**src/rtl/pixel_reset_seq_if.sv**
```systemverilog
// Lock status in, staged pixel-domain resets and loss statistics out.
interface pixel_reset_seq_if #(
    parameter int NUM_STAGES = 3,
    parameter int CNT_W      = 8
);
    logic                  locked;
    logic                  clr_count;
    logic [NUM_STAGES-1:0] rst_stage;
    logic                  ready;
    logic                  loss_pulse;
    logic [CNT_W-1:0]      loss_count;
    logic [2:0]            state;

    modport master (
        output locked, clr_count,
        input  rst_stage, ready, loss_pulse, loss_count, state
    );

    modport slave (
        input  locked, clr_count,
        output rst_stage, ready, loss_pulse, loss_count, state
    );
endinterface

```
**src/rtl/pixel_reset_seq.sv**
```systemverilog
// Qualifies the pixel PLL lock in the clk_25m domain and releases the downstream
// resets one stage at a time; any loss of lock slams every stage back into reset.
module pixel_reset_seq #(
    parameter int SYNC_STAGES        = 2,
    parameter int LOCK_STABLE_CYCLES = 1024,
    parameter int NUM_STAGES         = 3,
    parameter int STAGE_GAP          = 16,
    parameter int CNT_W              = 8
) (
    input  logic             clk_25m,
    input  logic             reset,
    pixel_reset_seq_if.slave bus
);
    localparam logic [2:0] WAIT_LOCK = 3'd0;
    localparam logic [2:0] STABLE    = 3'd1;
    localparam logic [2:0] RELEASE   = 3'd2;
    localparam logic [2:0] RUN       = 3'd3;
    localparam logic [2:0] LOST      = 3'd4;

    // One counter serves both the qualification window and the stage gaps.
    localparam int CMAX = (LOCK_STABLE_CYCLES > STAGE_GAP) ? LOCK_STABLE_CYCLES : STAGE_GAP;
    localparam int CB   = $clog2(CMAX);
    localparam logic [CB-1:0] LOCK_LAST = CB'(LOCK_STABLE_CYCLES - 1);
    localparam logic [CB-1:0] GAP_LAST  = CB'(STAGE_GAP - 1);

    logic [SYNC_STAGES-1:0] r_sync;
    logic [2:0]             r_state;
    logic [CB-1:0]          r_cnt;
    logic [NUM_STAGES-1:0]  r_rst_stage;
    logic                   r_ready;
    logic                   r_loss_pulse;
    logic [CNT_W-1:0]       r_loss_count;

    logic                   w_locked_s;
    logic [2:0]             w_state_nxt;
    logic [CB-1:0]          w_cnt_nxt;
    logic [NUM_STAGES-1:0]  w_rst_nxt;
    logic [NUM_STAGES-1:0]  w_rst_shift;
    logic                   w_ready_nxt;
    logic                   w_pulse_nxt;
    logic                   w_loss_ev;
    logic [CNT_W-1:0]       w_count_nxt;
    logic                   w_lock_done;
    logic                   w_gap_done;
    logic                   w_last_stage;

    function automatic logic [CNT_W-1:0] sat_inc(input logic [CNT_W-1:0] v);
        return (&v) ? v : v + CNT_W'(1);
    endfunction

    assign w_locked_s   = r_sync[SYNC_STAGES-1];
    // Shifting a zero in at the LSB releases stages in order 0,1,2...
    assign w_rst_shift  = r_rst_stage << 1;
    assign w_last_stage = (w_rst_shift == '0);
    assign w_lock_done  = (r_cnt == LOCK_LAST);
    assign w_gap_done   = (r_cnt == GAP_LAST);

    always_ff @(posedge clk_25m or posedge reset) begin
        if (reset) begin
            r_sync       <= '0;
            r_state      <= WAIT_LOCK;
            r_cnt        <= '0;
            r_rst_stage  <= '1;
            r_ready      <= 1'b0;
            r_loss_pulse <= 1'b0;
            r_loss_count <= '0;
        end else begin
            r_sync       <= {r_sync[SYNC_STAGES-2:0], bus.locked};
            r_state      <= w_state_nxt;
            r_cnt        <= w_cnt_nxt;
            r_rst_stage  <= w_rst_nxt;
            r_ready      <= w_ready_nxt;
            r_loss_pulse <= w_pulse_nxt;
            r_loss_count <= w_count_nxt;
        end
    end

    always_comb begin
        w_state_nxt = WAIT_LOCK;
        case (r_state)
            WAIT_LOCK: w_state_nxt = w_locked_s ? STABLE : WAIT_LOCK;
            STABLE: begin
                if (!w_locked_s)
                    w_state_nxt = WAIT_LOCK;
                else if (w_lock_done)
                    w_state_nxt = w_last_stage ? RUN : RELEASE;
                else
                    w_state_nxt = STABLE;
            end
            RELEASE: begin
                if (!w_locked_s)
                    w_state_nxt = LOST;
                else if (w_gap_done && w_last_stage)
                    w_state_nxt = RUN;
                else
                    w_state_nxt = RELEASE;
            end
            RUN:     w_state_nxt = w_locked_s ? RUN : LOST;
            LOST:    w_state_nxt = WAIT_LOCK;
            default: w_state_nxt = WAIT_LOCK;
        endcase
    end

    always_comb begin
        w_cnt_nxt   = '0;
        w_rst_nxt   = '1;
        w_ready_nxt = 1'b0;
        w_pulse_nxt = 1'b0;
        w_loss_ev   = 1'b0;
        case (r_state)
            STABLE: begin
                if (w_locked_s) begin
                    if (w_lock_done) begin
                        w_rst_nxt   = w_rst_shift;
                        w_ready_nxt = w_last_stage;
                    end else begin
                        w_cnt_nxt = r_cnt + CB'(1);
                    end
                end
            end
            RELEASE: begin
                if (!w_locked_s) begin
                    w_loss_ev   = 1'b1;
                    w_pulse_nxt = 1'b1;
                end else if (w_gap_done) begin
                    w_rst_nxt   = w_rst_shift;
                    w_ready_nxt = w_last_stage;
                end else begin
                    w_rst_nxt = r_rst_stage;
                    w_cnt_nxt = r_cnt + CB'(1);
                end
            end
            RUN: begin
                if (w_locked_s) begin
                    w_rst_nxt   = '0;
                    w_ready_nxt = 1'b1;
                end else begin
                    w_loss_ev   = 1'b1;
                    w_pulse_nxt = 1'b1;
                end
            end
            default: ;
        endcase

        // A clear that lands on a loss still records that loss.
        if (w_loss_ev)
            w_count_nxt = bus.clr_count ? CNT_W'(1) : sat_inc(r_loss_count);
        else
            w_count_nxt = bus.clr_count ? '0 : r_loss_count;
    end

    assign bus.rst_stage  = r_rst_stage;
    assign bus.ready      = r_ready;
    assign bus.loss_pulse = r_loss_pulse;
    assign bus.loss_count = r_loss_count;
    assign bus.state      = r_state;
endmodule
```
**src/flat_wrapper.sv**
```systemverilog
// flat-port wrapper written by rule: the top's interface ports become plain ports
module pixel_reset_seq_flat 
#(
    parameter int SYNC_STAGES        = 2,
    parameter int LOCK_STABLE_CYCLES = 1024,
    parameter int NUM_STAGES         = 3,
    parameter int STAGE_GAP          = 16,
    parameter int CNT_W              = 8
)
  (clk_25m, reset, bus_locked, bus_clr_count, bus_rst_stage, bus_ready, bus_loss_pulse, bus_loss_count, bus_state);
  pixel_reset_seq_if #(.NUM_STAGES(NUM_STAGES), .CNT_W(CNT_W)) bus_i ();
  input  logic clk_25m;
  input  logic reset;
  input wire logic [$bits(bus_i.locked)-1:0] bus_locked;
  input wire logic [$bits(bus_i.clr_count)-1:0] bus_clr_count;
  output wire logic [$bits(bus_i.rst_stage)-1:0] bus_rst_stage;
  output wire logic [$bits(bus_i.ready)-1:0] bus_ready;
  output wire logic [$bits(bus_i.loss_pulse)-1:0] bus_loss_pulse;
  output wire logic [$bits(bus_i.loss_count)-1:0] bus_loss_count;
  output wire logic [$bits(bus_i.state)-1:0] bus_state;
  assign bus_i.locked = bus_locked;
  assign bus_i.clr_count = bus_clr_count;
  assign bus_rst_stage = bus_i.rst_stage;
  assign bus_ready = bus_i.ready;
  assign bus_loss_pulse = bus_i.loss_pulse;
  assign bus_loss_count = bus_i.loss_count;
  assign bus_state = bus_i.state;
  pixel_reset_seq #(.SYNC_STAGES(SYNC_STAGES), .LOCK_STABLE_CYCLES(LOCK_STABLE_CYCLES), .NUM_STAGES(NUM_STAGES), .STAGE_GAP(STAGE_GAP), .CNT_W(CNT_W)) u_core (.clk_25m(clk_25m), .reset(reset), .bus(bus_i));
endmodule
```
**config.mk**
```make
export PLATFORM = asap7
export DESIGN_NAME = pixel_reset_seq_flat
export DESIGN_NICKNAME = d
export VERILOG_FILES = /design/src/rtl/pixel_reset_seq_if.sv /design/src/rtl/pixel_reset_seq.sv /design/src/flat_wrapper.sv
export SDC_FILE = /design/constraint.sdc
export NUM_CORES = 1
export LEC_CHECK = 0
export BUFFER_PORTS_ARGS = -buffer_cell BUFx4_ASAP7_75t_R
export CORE_ASPECT_RATIO = 0.75
export CORE_MARGIN = 2
export CORE_UTILIZATION = 35
export CORNER = BC
export DETAILED_ROUTE_END_ITERATION = 12
export SETUP_SLACK_MARGIN = 15.0
export SYNTH_ARGS = -nofsm -noshare
export SYNTH_HDL_FRONTEND = slang
export SYNTH_SLANG_ARGS = --single-unit
```
**constraint.sdc**
```tcl
# times in ps, capacitances in fF
create_clock -name clk_25m -period 360 [get_ports clk_25m]
set_input_delay 0 -clock clk_25m [delete_from_list [all_inputs] [get_ports clk_25m]]
set_output_delay 0 -clock clk_25m [all_outputs]
set_load 1 [all_outputs]
```
# Word-level counts from Yosys, hierarchy flattened

Cells that the tools add are included.

Flip-flop bits (word level): 28
Input port bits: 4
Output and inout bits: 16
Logic and storage cells: 54

Add/subtract/negate cells: 2
Eq/ne operators: 7
Muxes and demuxes: 31
Reductions and logical operators: 7

Operator list:

| kind                  | count |
|---|---|
| $mux 10               | 4 |
| $mux 8                | 4 |
| $mux 3                | 9 |
| $pmux 10 s2           | 1 |
| $pmux 3 s4            | 1 |
| $add 10x1->10 const B | 1 |
| $eq 10x10->1 const B  | 1 |
| $eq 10x4->1 const B   | 1 |
| $mux 1                | 10 |
| $pmux 3 s3            | 1 |
| $add 8x1->8 const B   | 1 |
| $reduce_and 8->1      | 1 |
| $eq 3x2->1 const B    | 2 |
| $logic_not 3->1       | 2 |
| $eq 3x1->1 const B    | 1 |
| $ne 3x3->1 const B    | 1 |
| $pmux 1 s3            | 1 |
| $ne 2x2->1 const B    | 1 |
| $reduce_and 2->1      | 1 |
| $reduce_bool 2->1     | 1 |
| $reduce_or 2->1       | 1 |
| $logic_and 1x1->1     | 1 |

# Longest topological paths before layout

Gate-level depths: netlist of the first run.

Depth in word-level cells: 5
Depth in mapped cells: 7
Depth with buffers taken out: 6

# Worst setup path after synthesis of the first run

No wires, ideal clock.

Path kind: register to register
Start point: register u_core.r_cnt[1]
End point: register u_core.r_ready, in the netlist u_core.bus.ready
Setup time: 14.6 ps
Arrival: 186.6 ps
Data required time: 345.4 ps
Path slack: 158.8 ps
Stages on the path, launching flop included: 6
Buffers on the path: 0
Clock period less this slack: 201.2 ps
Path through: DFFASRHQNx1 > OR4x2 > OR4x2 > NAND2x1 > AND5x1 > OR2x2

Longest elaborated chain between the ends: 4
Elaborated cells between the ends (all ways): 7
Classes of those cells: eq/ne (2); mux (5)

Ends and longest elaborated chain:

| element                                     | RTL line                                       | text |
|---|---|---|
| from (decl)                                 | pixel_reset_seq.sv:28                          | `logic [CB-1:0] r_cnt;` |
| from (signal assigned)                      | pixel_reset_seq.sv:70                          | `r_cnt <= w_cnt_nxt;` |
| $eq 10x4->1 or $eq 10x10->1 (tied branches) | pixel_reset_seq.sv:56, pixel_reset_seq.sv:55   |  |
| $mux 1, on equally long branches            | pixel_reset_seq.sv:125, pixel_reset_seq.sv:113 |  |
| $mux 1, on equally long branches            | pixel_reset_seq.sv:122, pixel_reset_seq.sv:112 |  |
| $pmux 1 s3 (*)                              | pixel_reset_seq.sv:110                         | `case (r_state)` |
| via u_core.w_ready_nxt                      | pixel_reset_seq.sv:39                          | `logic w_ready_nxt;` |
| to (signal assigned)                        | pixel_reset_seq.sv:72                          | `r_ready <= w_ready_nxt;` |
| to (decl)                                   | pixel_reset_seq.sv:30                          | `logic r_ready;` |

Mark *: on every way through the listed nets, which the timed path passes. The rest lies on a longest branch.
A chain may end at the register's enable or synchronous reset.

# Final worst setup path of the first run

Start point: register u_core.r_cnt[0]
End point: register u_core.r_ready, in the netlist u_core.bus.ready

The elaborated chain is that of the path after synthesis.

==> metrics.txt, run 1 <==
# TYPE chip_impl_metric gauge
chip_impl_metric{name="post_synth_num_cell_types",unit=""} 29
chip_impl_metric{name="fraction_of_layout_instances_using_a_drive_strength_above_1",unit=""} 0.3125
chip_impl_metric{name="layout.area.seq",unit="sq um"} 10.24
chip_impl_metric{name="power.ir.vdd_worst",unit="V"} 0.002087
chip_impl_metric{name="clk_pin_slew_worst_paths",unit="ps"} 33
chip_impl_metric{name="worstPathMaxFanout",unit=""} 6
chip_impl_info{name="post_synth_main_area_contributors",value="DFFASRHQNx1_ASAP7_75t_R (49%), OAI21x1_ASAP7_75t_R (4.5%), INVx1_ASAP7_75t_R (4.0%), NOR2x1_ASAP7_75t_R (3.4%), XOR2x2_ASAP7_75t_R (3.1%)"} 1
chip_impl_metric{name="drv_slew",unit=""} 0
chip_impl_metric{name="cts_post_setup_buffers_inserted",unit=""} 0
chip_impl_metric{name="total_power",unit="mW"} 0.1565
chip_impl_metric{name="count_of_endpoints_failing_setup_in_the_final_report",unit=""} 0
chip_impl_metric{name="synth_compound_gate_area_share",unit=""} 0.1227
chip_impl_metric{name="global_route_wire_length_before_repair",unit="um"} 616
chip_impl_metric{name="drt_drc_violations_left",unit=""} 0
chip_impl_metric{name="max_slew.worst_pin.slew",unit="ps"} 171.9
chip_impl_metric{name="first_pass_iters",unit=""} 3
chip_impl_metric{name="area_growth_syn_to_layout",unit="%"} 24.05
chip_impl_info{name="critPathLaunchType",value="register"} 1
chip_impl_metric{name="largest_net_degree_at_the_start_of_global_routing",unit=""} 28
chip_impl_info{name="synth_comb_area_leader",value="simple AND/OR/NAND/NOR gates"} 1
chip_impl_metric{name="drt-initial-drc-count",unit=""} 33
chip_impl_info{name="crit-reg2reg-launch",value="u_core.r_cnt[0]$_DFF_PP0_"} 1
chip_impl_metric{name="die-area",unit="sq um"} 137.7
chip_impl_info{name="synth_top_flop_cell",value="DFFASRHQNx1_ASAP7_75t_R"} 1
chip_impl_info{name="crit_path_start",value="u_core.r_cnt[0]$_DFF_PP0_"} 1
chip_impl_metric{name="floorplan.die.height",unit="um"} 10.67
chip_impl_metric{name="grt_pass1_vias",unit=""} 1244
chip_impl_metric{name="placedCellCount",unit=""} 229
chip_impl_metric{name="clock_tree_buffer_depth",unit=""} 2
chip_impl_metric{name="netlist_instances",unit=""} 140
chip_impl_metric{name="final.min_clock_period",unit="ps"} 213.1
chip_impl_metric{name="clkSinkCount",unit=""} 27
chip_impl_metric{name="stdcell_count",unit=""} 240
chip_impl_metric{name="total_length_of_routed_wires",unit="um"} 375
chip_impl_metric{name="mean_cell_area_of_the_mapped_netlist",unit="sq um"} 0.1485
chip_impl_metric{name="dieWidth",unit="um"} 12.90
chip_impl_metric{name="finalClockSkew",unit="ps"} 4.469
chip_impl_metric{name="fin_crit_sh",unit=""} 0.5918
chip_impl_metric{name="viasPerCell",unit=""} 5.817
chip_impl_metric{name="synth_async_sr_flop_share",unit=""} 1.000
chip_impl_metric{name="diodes",unit=""} 0
chip_impl_metric{name="dr_total_vias",unit=""} 1396
chip_impl_metric{name="multiInputGateArea",unit="sq um"} 9.127
chip_impl_metric{name="proportion_of_netlist_area_held_by_the_largest_area_contributor",unit=""} 0.4923
chip_impl_info{name="ys_top_cells_by_count",value="DFFASRHQNx1_ASAP7_75t_R (27), INVx1_ASAP7_75t_R (19), NOR2x1_ASAP7_75t_R (8), OAI21x1_ASAP7_75t_R (8)"} 1
chip_impl_metric{name="ys_seq_area_frac",unit=""} 0.4923
chip_impl_metric{name="std_cell_rows",unit=""} 24
chip_impl_info{name="hold_path_class",value="in -> async"} 1
chip_impl_metric{name="p_leak",unit="nW"} 12.75
chip_impl_metric{name="synthSimpleGateAreaFrac",unit=""} 0.2700
chip_impl_info{name="synth.largest_area_cell",value="DFFASRHQNx1_ASAP7_75t_R"} 1
chip_impl_metric{name="wl_per_cell",unit="um"} 1.563
chip_impl_metric{name="fmax",unit="MHz"} 4694
chip_impl_metric{name="finalInstanceArea",unit="sq um"} 25.79
chip_impl_metric{name="relSlewSlack",unit=""} 0.4629
chip_impl_metric{name="post-route-worst-setup-slack",unit="ps"} 146.9
chip_impl_metric{name="placedInstanceArea",unit="sq um"} 24.83
chip_impl_info{name="grt_setup_unrepaired",value="false"} 1
chip_impl_metric{name="synth-xor-area-share",unit=""} 0.04628
chip_impl_info{name="cts_tree",value="built"} 1
chip_impl_metric{name="dp_hpwl",unit="um"} 293.3
chip_impl_info{name="buffer_cell_driving_the_clock_tree_root",value="BUFx2_ASAP7_75t_R"} 1
chip_impl_metric{name="place_congestion",unit=""} 0.5387
chip_impl_metric{name="timing_hold_violations_final",unit=""} 0
chip_impl_metric{name="post_synth_fa_ha_maj_area_fraction",unit=""} 0
chip_impl_metric{name="cts_inserted_buffers",unit=""} 3
chip_impl_metric{name="buffer_ports.inserted",unit=""} 19
chip_impl_metric{name="power_density",unit="mW/mm^2"} 6067
chip_impl_metric{name="critPathRequiredTime",unit="ps"} 388
chip_impl_info{name="crit_type",value="reg -> reg"} 1
chip_impl_metric{name="grt.total_usage",unit=""} 0.03387
chip_impl_metric{name="detail-route-antenna-nets",unit=""} 0
chip_impl_metric{name="floorplan.io_pins",unit=""} 20
chip_impl_metric{name="synth_area",unit="sq um"} 20.79
chip_impl_info{name="outcome",value="finished clean"} 1
chip_impl_metric{name="fin_setup_tns",unit="ps"} 0
chip_impl_metric{name="hold_slack",unit="ps"} 4.809
chip_impl_info{name="critPathCaptureType",value="register"} 1
chip_impl_metric{name="initial_utilization",unit=""} 0.3645
chip_impl_info{name="synth.most_common_cell",value="DFFASRHQNx1_ASAP7_75t_R"} 1
chip_impl_metric{name="setup_slack_placement",unit="ps"} 148.9
chip_impl_metric{name="grt.overflow.total",unit=""} 0
chip_impl_metric{name="synth_warnings",unit=""} 1
chip_impl_metric{name="fillerInstances",unit=""} 300
chip_impl_metric{name="final_net_count",unit=""} 197
chip_impl_metric{name="cp_data_arrival_time",unit="ps"} 242
chip_impl_metric{name="clock_latency",unit="ps"} 38
chip_impl_metric{name="layout.core_utilization",unit=""} 0.4522
chip_impl_metric{name="htreeDepth",unit=""} 1
chip_impl_metric{name="register_bit_total_from_synthesis",unit=""} 27
chip_impl_metric{name="design.core.area",unit="sq um"} 57.04
chip_impl_metric{name="drv_cap",unit=""} 0
==> cells by family after synthesis <==
group,Yosys count
other,1
xor gates and xnor gates,6
DFF,27
buffers and inverters,25
and+or+nand+nor,57
AOI/OAI and AO/OA,24
==> registers in the layout (all words and copies together) (netlist names) <==
| signal | flops |
|---|---|
| u_core.bus.rst_stage | 3 |
| u_core.bus.ready | 1 |
| u_core.r_sync | 2 |
| u_core.bus.loss_count | 8 |
| u_core.r_cnt | 10 |
| u_core.bus.loss_pulse | 1 |
| u_core.bus.state | 2 |
==> final timing paths <==
check | end | slack, ps | cells past startpoint
worst max-delay path | u_core.bus.ready$_DFF_PP0_ | 147 | 5
worst min-delay path | u_core.r_cnt[4]$_DFF_PP0_ | 5 | 2
worst max register to register | u_core.bus.ready$_DFF_PP0_ | 147 | 5
worst min register to register | u_core.r_sync[1]$_DFF_PP0_ | 32 | 1
max in group asynchronous | u_core.bus.rst_stage[2]$_DFFE_PP1P_ | 290 | 2
min in group clk_25m | u_core.bus.loss_count[3]$_DFFE_PP0P_ | 9 | 5
==> cell usage in the layout (no fill, tap or decap), types with 3 or more instances in the layout <==
master	instances
DFFASRHQNx1_ASAP7_75t_R	27
AND2x2_ASAP7_75t_R	7
NOR2x1_ASAP7_75t_R	8
OA21x2_ASAP7_75t_R	3
NAND2x1_ASAP7_75t_R	6
BUFx4_ASAP7_75t_R	19
AND3x1_ASAP7_75t_R	7
OR3x1_ASAP7_75t_R	6
AND5x1_ASAP7_75t_R	3
AND4x1_ASAP7_75t_R	5
AOI21x1_ASAP7_75t_R	3
XOR2x2_ASAP7_75t_R	4
BUFx2_ASAP7_75t_R	10
TIEHIx1_ASAP7_75t_R	27
OR4x2_ASAP7_75t_R	4
AO21x1_ASAP7_75t_R	6
NOR3x1_ASAP7_75t_R	3
INVx1_ASAP7_75t_R	19
OAI21x1_ASAP7_75t_R	8
==> critical path, cell delays in order (launching register included) <==
cell and delay [ps]:
DFFASRHQNx1_ASAP7_75t_R 64, OR4x2_ASAP7_75t_R 45, OR4x2_ASAP7_75t_R 39, NAND2x1_ASAP7_75t_R 10, AND5x1_ASAP7_75t_R 30, OR2x2_ASAP7_75t_R 15
==> where the power goes <==
group,switching [mW],internal (mW)
sequential,0.00279,0.0705
clock,0.0327,0.0303
combinational,0.0119,0.00827
==> timing repair <==
item,in CTS,in global routing
resized for setup,0,0
setup endpoints to repair,0,0
hold buffers,7,0
endpoints found under the hold margin,8,0
==> final cells by class <==
class                      instances  area share
inverter                          21     0.03674
multi-input combinational         87      0.3539
tie                               27     0.04579
sequential                        27      0.3968
tap                               48     0.05427
timing repair buffer              26     0.09497
clock buffer                       4     0.01752
==> metal layers <==
metal	routed length [um]	GRT usage
M2	160	0.08072
M3	176	0.06479
M4	22	0.01042
M5	15	0.008767
M6	0	0
M7	0	0
(Power assumes the default switching activity.)
==> inputs of run 2 (changes only) <==
- ABC_AREA: default -> 1
- clock period: 360 -> 184 ps (I/O delays scaled with it)
==> run 2 against run 1 <==
  * First-iteration DRC count fell by 15%
  * Core utilization rose by 5.9 points
  * Global-route usage grew 0.12 points
  * Critical path type unchanged
==> metrics.txt, run 2 <==
# TYPE chip_impl_metric gauge
chip_impl_info{name="outcome",value="finished clean"} 1
chip_impl_metric{name="share_clk_of_total_power",unit=""} 0.327
chip_impl_metric{name="synth_warnings",unit=""} 1
chip_impl_metric{name="die-area",unit="sq um"} 150.4
chip_impl_metric{name="grt_pass1_vias",unit=""} 1505
chip_impl_metric{name="dp_hpwl",unit="um"} 313.3
chip_impl_info{name="leading_cell_types_in_the_layout_fill_and_taps_excluded",value="BUFx3_ASAP7_75t_R (32), DFFASRHQNx1_ASAP7_75t_R (27), TIEHIx1_ASAP7_75t_R (27)"} 1
chip_impl_metric{name="grt.overflow.total",unit=""} 0
chip_impl_metric{name="m3_grt_util",unit=""} 0.06698
chip_impl_metric{name="dr_total_vias",unit=""} 1580
chip_impl_metric{name="sw_frac_of_total",unit=""} 0.3434
chip_impl_metric{name="clock_latency",unit="ps"} 39
chip_impl_metric{name="ff2ff_setup_slack",unit="ps"} 10
chip_impl_metric{name="wl_per_cell",unit="um"} 1.339
chip_impl_info{name="critPathLaunchType",value="register"} 1
chip_impl_metric{name="largest_net_degree_at_the_start_of_global_routing",unit=""} 15
chip_impl_metric{name="mean_cell_area_of_the_mapped_netlist",unit="sq um"} 0.1422
chip_impl_metric{name="netlist_instances",unit=""} 167
chip_impl_metric{name="fmax",unit="MHz"} 5763
chip_impl_metric{name="critPathRequiredTime",unit="ps"} 212
chip_impl_metric{name="final_net_count",unit=""} 262
chip_impl_metric{name="dieWidth",unit="um"} 13.51
chip_impl_metric{name="drt_drc_violations_left",unit=""} 0
chip_impl_metric{name="ys_seq_area_frac",unit=""} 0.4309
chip_impl_metric{name="worstPathMaxFanout",unit=""} 8
chip_impl_metric{name="proportion_of_netlist_area_held_by_the_largest_area_contributor",unit=""} 0.4309
chip_impl_metric{name="clkSinkCount",unit=""} 27
chip_impl_metric{name="drv_slew",unit=""} 0
chip_impl_metric{name="synth_area",unit="sq um"} 23.75
chip_impl_info{name="synth.largest_area_cell",value="DFFASRHQNx1_ASAP7_75t_R"} 1
chip_impl_metric{name="layout.core_utilization",unit=""} 0.5115
chip_impl_info{name="post_synth_main_area_contributors",value="DFFASRHQNx1_ASAP7_75t_R (43%), NAND2x1_ASAP7_75t_R (7.0%), NAND2x2_ASAP7_75t_R (4.9%), OAI21x1_ASAP7_75t_R (4.9%), AND2x2_ASAP7_75t_R (4.8%)"} 1
chip_impl_metric{name="relSlewSlack",unit=""} 0.7011
chip_impl_info{name="crit-reg2reg-launch",value="u_core.r_cnt[2]$_DFF_PP0_"} 1
chip_impl_metric{name="power.share.sequential",unit=""} 0.490
chip_impl_metric{name="total_power",unit="mW"} 0.2889
chip_impl_metric{name="finalClockSkew",unit="ps"} 5.236
chip_impl_metric{name="combinationalPowerShare",unit=""} 0.183
chip_impl_info{name="synth_top_flop_cell",value="DFFASRHQNx1_ASAP7_75t_R"} 1
chip_impl_info{name="crit_path_start",value="u_core.r_cnt[2]$_DFF_PP0_"} 1
chip_impl_info{name="most_frequent_standard_cell_in_the_layout_excluding_fill_and_tap_cells",value="BUFx3_ASAP7_75t_R"} 1
chip_impl_metric{name="htreeDepth",unit=""} 1
chip_impl_metric{name="std_cell_rows",unit=""} 25
chip_impl_info{name="cts_tree",value="built"} 1
chip_impl_metric{name="drt-initial-drc-count",unit=""} 28
chip_impl_metric{name="first_pass_iters",unit=""} 3
chip_impl_info{name="synth.most_common_cell",value="DFFASRHQNx1_ASAP7_75t_R"} 1
chip_impl_metric{name="design.core.area",unit="sq um"} 63.79
chip_impl_info{name="largest_register",value="u_core.r_cnt"} 1
chip_impl_info{name="globalRoute.busiestLayer",value="M2"} 1
chip_impl_metric{name="detail-route-antenna-nets",unit=""} 0
chip_impl_metric{name="viasPerCell",unit=""} 5.147
chip_impl_metric{name="clock_tree_buffer_depth",unit=""} 2
chip_impl_metric{name="clk_pin_slew_worst_paths",unit="ps"} 34
chip_impl_metric{name="timing_hold_violations_final",unit=""} 0
chip_impl_metric{name="max_slew.worst_pin.slew",unit="ps"} 95.65
chip_impl_metric{name="hold_slack",unit="ps"} 2.896
chip_impl_metric{name="setup_slack_placement",unit="ps"} 5.351
chip_impl_metric{name="globalRoutem2Util",unit=""} 0.08086
chip_impl_metric{name="register_bit_total_from_synthesis",unit=""} 27
chip_impl_metric{name="fraction_of_layout_instances_using_a_drive_strength_above_1",unit=""} 0.4864
chip_impl_metric{name="area_growth_syn_to_layout",unit="%"} 37.38
chip_impl_metric{name="cts_inserted_buffers",unit=""} 3
chip_impl_metric{name="fin_crit_sh",unit=""} 0.9431
chip_impl_metric{name="count_of_endpoints_failing_setup_in_the_final_report",unit=""} 0
chip_impl_metric{name="cp_data_arrival_time",unit="ps"} 202
chip_impl_metric{name="power.internal",unit="mW"} 0.1897
chip_impl_metric{name="place_congestion",unit=""} 0.5243
chip_impl_info{name="timing.hold.worst.start",value="bus_clr_count"} 1
chip_impl_metric{name="final.min_clock_period",unit="ps"} 173.5
chip_impl_metric{name="post-route-worst-setup-slack",unit="ps"} 10.47
chip_impl_metric{name="power_density",unit="mW/mm^2"} 8855
chip_impl_metric{name="floorplan.die.height",unit="um"} 11.13
chip_impl_metric{name="global_route_wire_length_before_repair",unit="um"} 696
chip_impl_metric{name="power.ir.vdd_worst",unit="V"} 0.002909
chip_impl_metric{name="largest_register_ff_count",unit=""} 10
chip_impl_info{name="critPathCaptureType",value="register"} 1
chip_impl_metric{name="initial_utilization",unit=""} 0.3723
chip_impl_metric{name="grt.total_usage",unit=""} 0.03509
chip_impl_metric{name="fin_setup_tns",unit="ps"} 0
chip_impl_info{name="buffer_cell_driving_the_clock_tree_root",value="BUFx2_ASAP7_75t_R"} 1
chip_impl_info{name="hold_path_class",value="in -> reg"} 1
chip_impl_metric{name="synth_async_sr_flop_share",unit=""} 1.000
chip_impl_info{name="crit_type",value="reg -> reg"} 1
chip_impl_metric{name="diodes",unit=""} 0
chip_impl_metric{name="total_length_of_routed_wires",unit="um"} 411
chip_impl_metric{name="floorplan.io_pins",unit=""} 20
chip_impl_metric{name="drv_cap",unit=""} 0
chip_impl_metric{name="fillerInstances",unit=""} 359
chip_impl_metric{name="post_synth_num_cell_types",unit=""} 27
chip_impl_metric{name="p_leak",unit="nW"} 20.56
chip_impl_metric{name="switching_power",unit="mW"} 0.09921
chip_impl_metric{name="buffer_ports.inserted",unit=""} 19
chip_impl_info{name="ys_top_cells_by_count",value="DFFASRHQNx1_ASAP7_75t_R (27), INVx1_ASAP7_75t_R (20), NAND2x1_ASAP7_75t_R (19), AND2x2_ASAP7_75t_R (13), NOR2x1_ASAP7_75t_R (12)"} 1
chip_impl_info{name="grt_setup_unrepaired",value="true"} 1
chip_impl_metric{name="grtUsagem4",unit=""} 0.01854
run 2: cell type report:
type | instances | area (sq um) | share of cell area
Tap cell | 50 | 1.458 | 0.04468
Inverter | 31 | 1.545 | 0.04736
Tie cell | 27 | 1.181 | 0.03619
Clock buffer | 4 | 0.2916 | 0.008937
Timing Repair Buffer | 62 | 5.759 | 0.1765
Multi-Input combinational cell | 106 | 12.16 | 0.3727
Sequential cell | 27 | 10.24 | 0.3137
run 2: timing repair:
action | CTS | global route
hold buffers | 8 | 0
pin swaps | 13 | 11
gates resized for setup | 2 | 6
endpoints found under the setup margin | 19 | 22
hold endpoints to repair | 20 | 0
setup buffers | 14 | 8
run 2: worst paths after layout:
path / end / depth (start not counted)
setup / recovery: u_core.r_cnt[0]$_DFF_PP0_ / 7
setup reg to reg: u_core.r_cnt[0]$_DFF_PP0_ / 7
hold reg to reg: u_core.r_sync[1]$_DFF_PP0_ / 1
max in group asynchronous: u_core.bus.loss_count[5]$_DFFE_PP0P_ / 5
min in group asynchronous: u_core.r_cnt[0]$_DFF_PP0_ / 4
hold / removal: u_core.bus.loss_count[7]$_DFFE_PP0P_ / 4
run 2: metal layers:
metal / up-vias / wire (um)
M1: 663 / -
M2: 857 / 175
M3: 48 / 200
M4: 12 / 31
M5: 0 / 4
M6: 0 / 0
M7: - / 0
run 2: kinds of logic after synthesis:
group | share of synthesized area
buffers and inverters | 0.07121
DFF | 0.4309
xor gates and xnor gates | 0.04727
and+or+nand+nor | 0.3247
AOI/OAI and AO/OA | 0.1240
other | 0.001842
run 2: stage by stage:
stage	cells	cell area (sq um)
3_3_place_gp	273	29.38
5_1_grt	307	32.63
3_5_place_dp	273	29.38
4_1_cts	299	31.61
6_report	307	32.63
2_1_floorplan	193	25.00
run 2: power groups by stage:
stage	sequential (mW)	clock [mW]	combinational, mW
2_1_floorplan	0.146	0	0.0341
3_3_place_gp	0.146	0	0.0469
3_5_place_dp	0.146	0	0.0471
4_1_cts	0.142	0.0986	0.0528
5_1_grt	0.142	0.105	0.0561
6_report	0.142	0.0945	0.0528
run 2: critical path, stage by stage, from the launching register on:
cell                     delay, ps
DFFASRHQNx1_ASAP7_75t_R         49
NOR2x1_ASAP7_75t_R              16
NAND2x2_ASAP7_75t_R             19
NOR2x2_ASAP7_75t_R              11
AOI21x1_ASAP7_75t_R             16
NAND2x2_ASAP7_75t_R             13
NAND2x2_ASAP7_75t_R             19
AND2x2_ASAP7_75t_R              17
==> inputs of run 3 (changes only) <==
- ABC_AREA: 1 -> default
==> run 3 against run 2 <==
  * Global-route usage up 0.39 points
  * The run now ends with setup timing unresolved
  * Total power decreased by 1.5%
  * Worst setup slack lost 11 ps
  * Cell area shrank 11%
  * Sequential cell count unchanged
  * Sequential share of layout area grew 3.8 points
  * Critical endpoint is now u_core.bus.ready$_DFF_PP0_
  * Critical path type unchanged
  * Clock power decreased by 2.5%
  * Combinational power shrank 0.9%
  * Fmax fell by 5.9%
  * Cell count down 10%
  * Via count shrank 0.51%
  * Clock skew fell by 1.2 ps
==> metrics.txt, run 3 (synthesis gave the netlist of run 1 again) <==
# TYPE chip_impl_metric gauge
chip_impl_metric{name="count_of_endpoints_failing_setup_in_the_final_report",unit=""} 1
chip_impl_metric{name="cts_inserted_buffers",unit=""} 3
chip_impl_metric{name="drt-initial-drc-count",unit=""} 73
chip_impl_metric{name="std_cell_rows",unit=""} 24
chip_impl_info{name="largest_register",value="u_core.r_cnt"} 1
chip_impl_metric{name="reg2regPathDepth",unit=""} 5
chip_impl_metric{name="relSlewSlack",unit=""} 0.6433
chip_impl_info{name="crit_type",value="reg -> reg"} 1
chip_impl_metric{name="htreeDepth",unit=""} 1
chip_impl_metric{name="fraction_of_layout_instances_using_a_drive_strength_above_1",unit=""} 0.4317
chip_impl_metric{name="clkSinkCount",unit=""} 27
chip_impl_metric{name="design.core.area",unit="sq um"} 57.04
chip_impl_metric{name="area_growth_syn_to_layout",unit="%"} 39.83
chip_impl_metric{name="fin_setup_tns",unit="ps"} -0.3277
chip_impl_metric{name="initial_utilization",unit=""} 0.3645
chip_impl_info{name="slowest_stage",value="DFFASRHQNx1_ASAP7_75t_R"} 1
chip_impl_metric{name="place_congestion",unit=""} 0.5650
chip_impl_metric{name="clock_tree_buffer_depth",unit=""} 2
chip_impl_metric{name="power.internal",unit="mW"} 0.1908
chip_impl_metric{name="largest_register_ff_count",unit=""} 10
chip_impl_metric{name="floorplan.die.height",unit="um"} 10.67
chip_impl_metric{name="sw_frac_of_total",unit=""} 0.3295
chip_impl_info{name="cp_common_cell",value="OR4x2_ASAP7_75t_R"} 1
chip_impl_info{name="grt_setup_unrepaired",value="true"} 1
chip_impl_metric{name="fmax",unit="MHz"} 5425
chip_impl_info{name="outcome",value="finished with violations"} 1
chip_impl_metric{name="die-area",unit="sq um"} 137.7
chip_impl_metric{name="grt_pass1_vias",unit=""} 1480
chip_impl_info{name="hold_path_class",value="in -> async"} 1
chip_impl_metric{name="power.share.sequential",unit=""} 0.492
chip_impl_metric{name="clock_latency",unit="ps"} 37
chip_impl_metric{name="final_net_count",unit=""} 232
chip_impl_metric{name="buffer_ports.inserted",unit=""} 19
chip_impl_metric{name="cp.depth",unit=""} 5
chip_impl_metric{name="p_leak",unit="nW"} 17.51
chip_impl_metric{name="detailroute.wirelength.m4",unit="um"} 27
chip_impl_metric{name="max_slew.worst_pin.slew",unit="ps"} 114.1
chip_impl_metric{name="post-route-worst-setup-slack",unit="ps"} -0.3277
chip_impl_metric{name="grt.overflow.total",unit=""} 0
chip_impl_metric{name="max_stage_delay",unit="ps"} 47
chip_impl_metric{name="fin_crit_sh",unit=""} 1.002
chip_impl_metric{name="route.layer.m2.wl",unit="um"} 185
chip_impl_metric{name="finalClockSkew",unit="ps"} 4.061
chip_impl_metric{name="worstPathMaxFanout",unit=""} 4
chip_impl_info{name="cts_tree",value="built"} 1
chip_impl_metric{name="drv_slew",unit=""} 0
chip_impl_metric{name="final.min_clock_period",unit="ps"} 184.3
chip_impl_metric{name="drv_cap",unit=""} 0
chip_impl_metric{name="power.ir.vdd_worst",unit="V"} 0.003979
chip_impl_metric{name="dieWidth",unit="um"} 12.90
chip_impl_metric{name="timing_hold_violations_final",unit=""} 0
chip_impl_info{name="critPathCaptureType",value="register"} 1
chip_impl_info{name="crit-reg2reg-launch",value="u_core.r_cnt[1]$_DFF_PP0_"} 1
chip_impl_metric{name="critPathRequiredTime",unit="ps"} 210
chip_impl_metric{name="ff2ff_setup_slack",unit="ps"} -0.3
chip_impl_metric{name="hold_slack",unit="ps"} 0.4664
chip_impl_metric{name="wl_m3",unit="um"} 197
chip_impl_metric{name="floorplan.io_pins",unit=""} 20
chip_impl_metric{name="diodes",unit=""} 0
chip_impl_metric{name="first_pass_iters",unit=""} 2
chip_impl_metric{name="drt_drc_violations_left",unit=""} 0
chip_impl_info{name="timing.critical_path.max_delay_family",value="simple AND/OR/NAND/NOR gates"} 1
chip_impl_metric{name="wl_per_cell",unit="um"} 1.538
chip_impl_metric{name="largest_net_degree_at_the_start_of_global_routing",unit=""} 18
chip_impl_metric{name="power_density",unit="mW/mm^2"} 9786
chip_impl_info{name="leading_cell_types_in_the_layout_fill_and_taps_excluded",value="BUFx3_ASAP7_75t_R (31), DFFASRHQNx1_ASAP7_75t_R (27), TIEHIx1_ASAP7_75t_R (27)"} 1
chip_impl_metric{name="combinationalPowerShare",unit=""} 0.184
chip_impl_metric{name="clk_pin_slew_worst_paths",unit="ps"} 31
chip_impl_metric{name="cp_data_arrival_time",unit="ps"} 210
chip_impl_info{name="most_frequent_standard_cell_in_the_layout_excluding_fill_and_tap_cells",value="BUFx3_ASAP7_75t_R"} 1
chip_impl_metric{name="critPathBufInv",unit=""} 0
chip_impl_metric{name="viasPerCell",unit=""} 5.716
chip_impl_metric{name="total_length_of_routed_wires",unit="um"} 423
chip_impl_metric{name="global_route_wire_length_before_repair",unit="um"} 693
chip_impl_metric{name="total_power",unit="mW"} 0.2845
chip_impl_metric{name="share_clk_of_total_power",unit=""} 0.324
chip_impl_metric{name="grt.total_usage",unit=""} 0.03899
chip_impl_info{name="buffer_cell_driving_the_clock_tree_root",value="BUFx2_ASAP7_75t_R"} 1
chip_impl_metric{name="dr_total_vias",unit=""} 1572
chip_impl_metric{name="dp_hpwl",unit="um"} 328.2
chip_impl_info{name="critical_path.cell_chain",value="OR4x2 -> OR4x2 -> NAND2x1 -> AND5x1 -> OR2x2"} 1
chip_impl_info{name="reg2reg_to",value="u_core.bus.ready$_DFF_PP0_"} 1
chip_impl_info{name="violated_checks",value="setup timing"} 1
chip_impl_metric{name="detail-route-antenna-nets",unit=""} 0
chip_impl_info{name="critPathLaunchType",value="register"} 1
chip_impl_metric{name="switching_power",unit="mW"} 0.09374
[run 3: stage by stage]
stage | setup WS (ps) | utilization | area [sq um] | std cells
floorplan | -15.88 | - | 22.05 | 166
global placement | 2.726 | 0.4726 | 26.96 | 252
detailed placement | 2.294 | 0.4726 | 26.96 | 252
CTS | 1.374 | 0.5046 | 28.78 | 273
global route | -3.456 | 0.5097 | 29.07 | 275
finish | -0.3277 | 0.5097 | 29.07 | 275
[run 3: how the worst max path moves through the flow]
stage                                         startpoint                                    to  slack (ps)
CTS                            u_core.r_cnt[1]$_DFF_PP0_            u_core.bus.ready$_DFF_PP0_           1
global route        u_core.bus.loss_count[0]$_DFFE_PP0P_  u_core.bus.loss_count[4]$_DFFE_PP0P_          -3
floorplan                      u_core.r_cnt[1]$_DFF_PP0_            u_core.bus.ready$_DFF_PP0_         -16
finish                         u_core.r_cnt[1]$_DFF_PP0_            u_core.bus.ready$_DFF_PP0_        -0.3
global placement               u_core.r_cnt[2]$_DFF_PP0_            u_core.bus.ready$_DFF_PP0_           3
detailed placement             u_core.r_cnt[3]$_DFF_PP0_            u_core.bus.ready$_DFF_PP0_           2
[run 3: layout make-up]
class | instances | area (sq um)
inverters | 21 | 0.9477
tie cells | 27 | 1.181
well taps | 48 | 1.400
repair buffers | 60 | 5.526
fillers | 316 | 27.96
multi-input cells | 88 | 9.492
flip-flops and latches | 27 | 10.24
clock buffers | 4 | 0.2916
[run 3: per-layer routing]
layer | global-route usage | vias to the layer above | part of all wire
M7 | 0 | - | 0
M6 | 0 | 0 | 0
M5 | 0.01088 | 0 | 0.031
M4 | 0.01100 | 16 | 0.064
M3 | 0.07404 | 75 | 0.47
M2 | 0.09384 | 859 | 0.44
M1 | - | 622 | -
[run 3: power by group through the flow]
stage | sequential, mW | clock, mW | combinational [mW]
floorplan | 0.146 | 0 | 0.0328
global placement | 0.145 | 0 | 0.0450
detailed placement | 0.145 | 0 | 0.0452
CTS | 0.140 | 0.0947 | 0.0522
global route | 0.140 | 0.0983 | 0.0551
finish | 0.140 | 0.0921 | 0.0523
[run 3: worst min-delay path, cell delays in order]
cell and delay (ps):
BUFx2_ASAP7_75t_R 10, BUFx4_ASAP7_75t_R 17, INVx1_ASAP7_75t_R 41
[run 3: timing repair]
item,CTS,global route
hold buffers,8,0
endpoints found under the setup margin,16,22
endpoints found under the hold margin,20,0
pin swaps,10,8
gates cloned,1,0
setup buffers,8,2
resized for setup,4,2
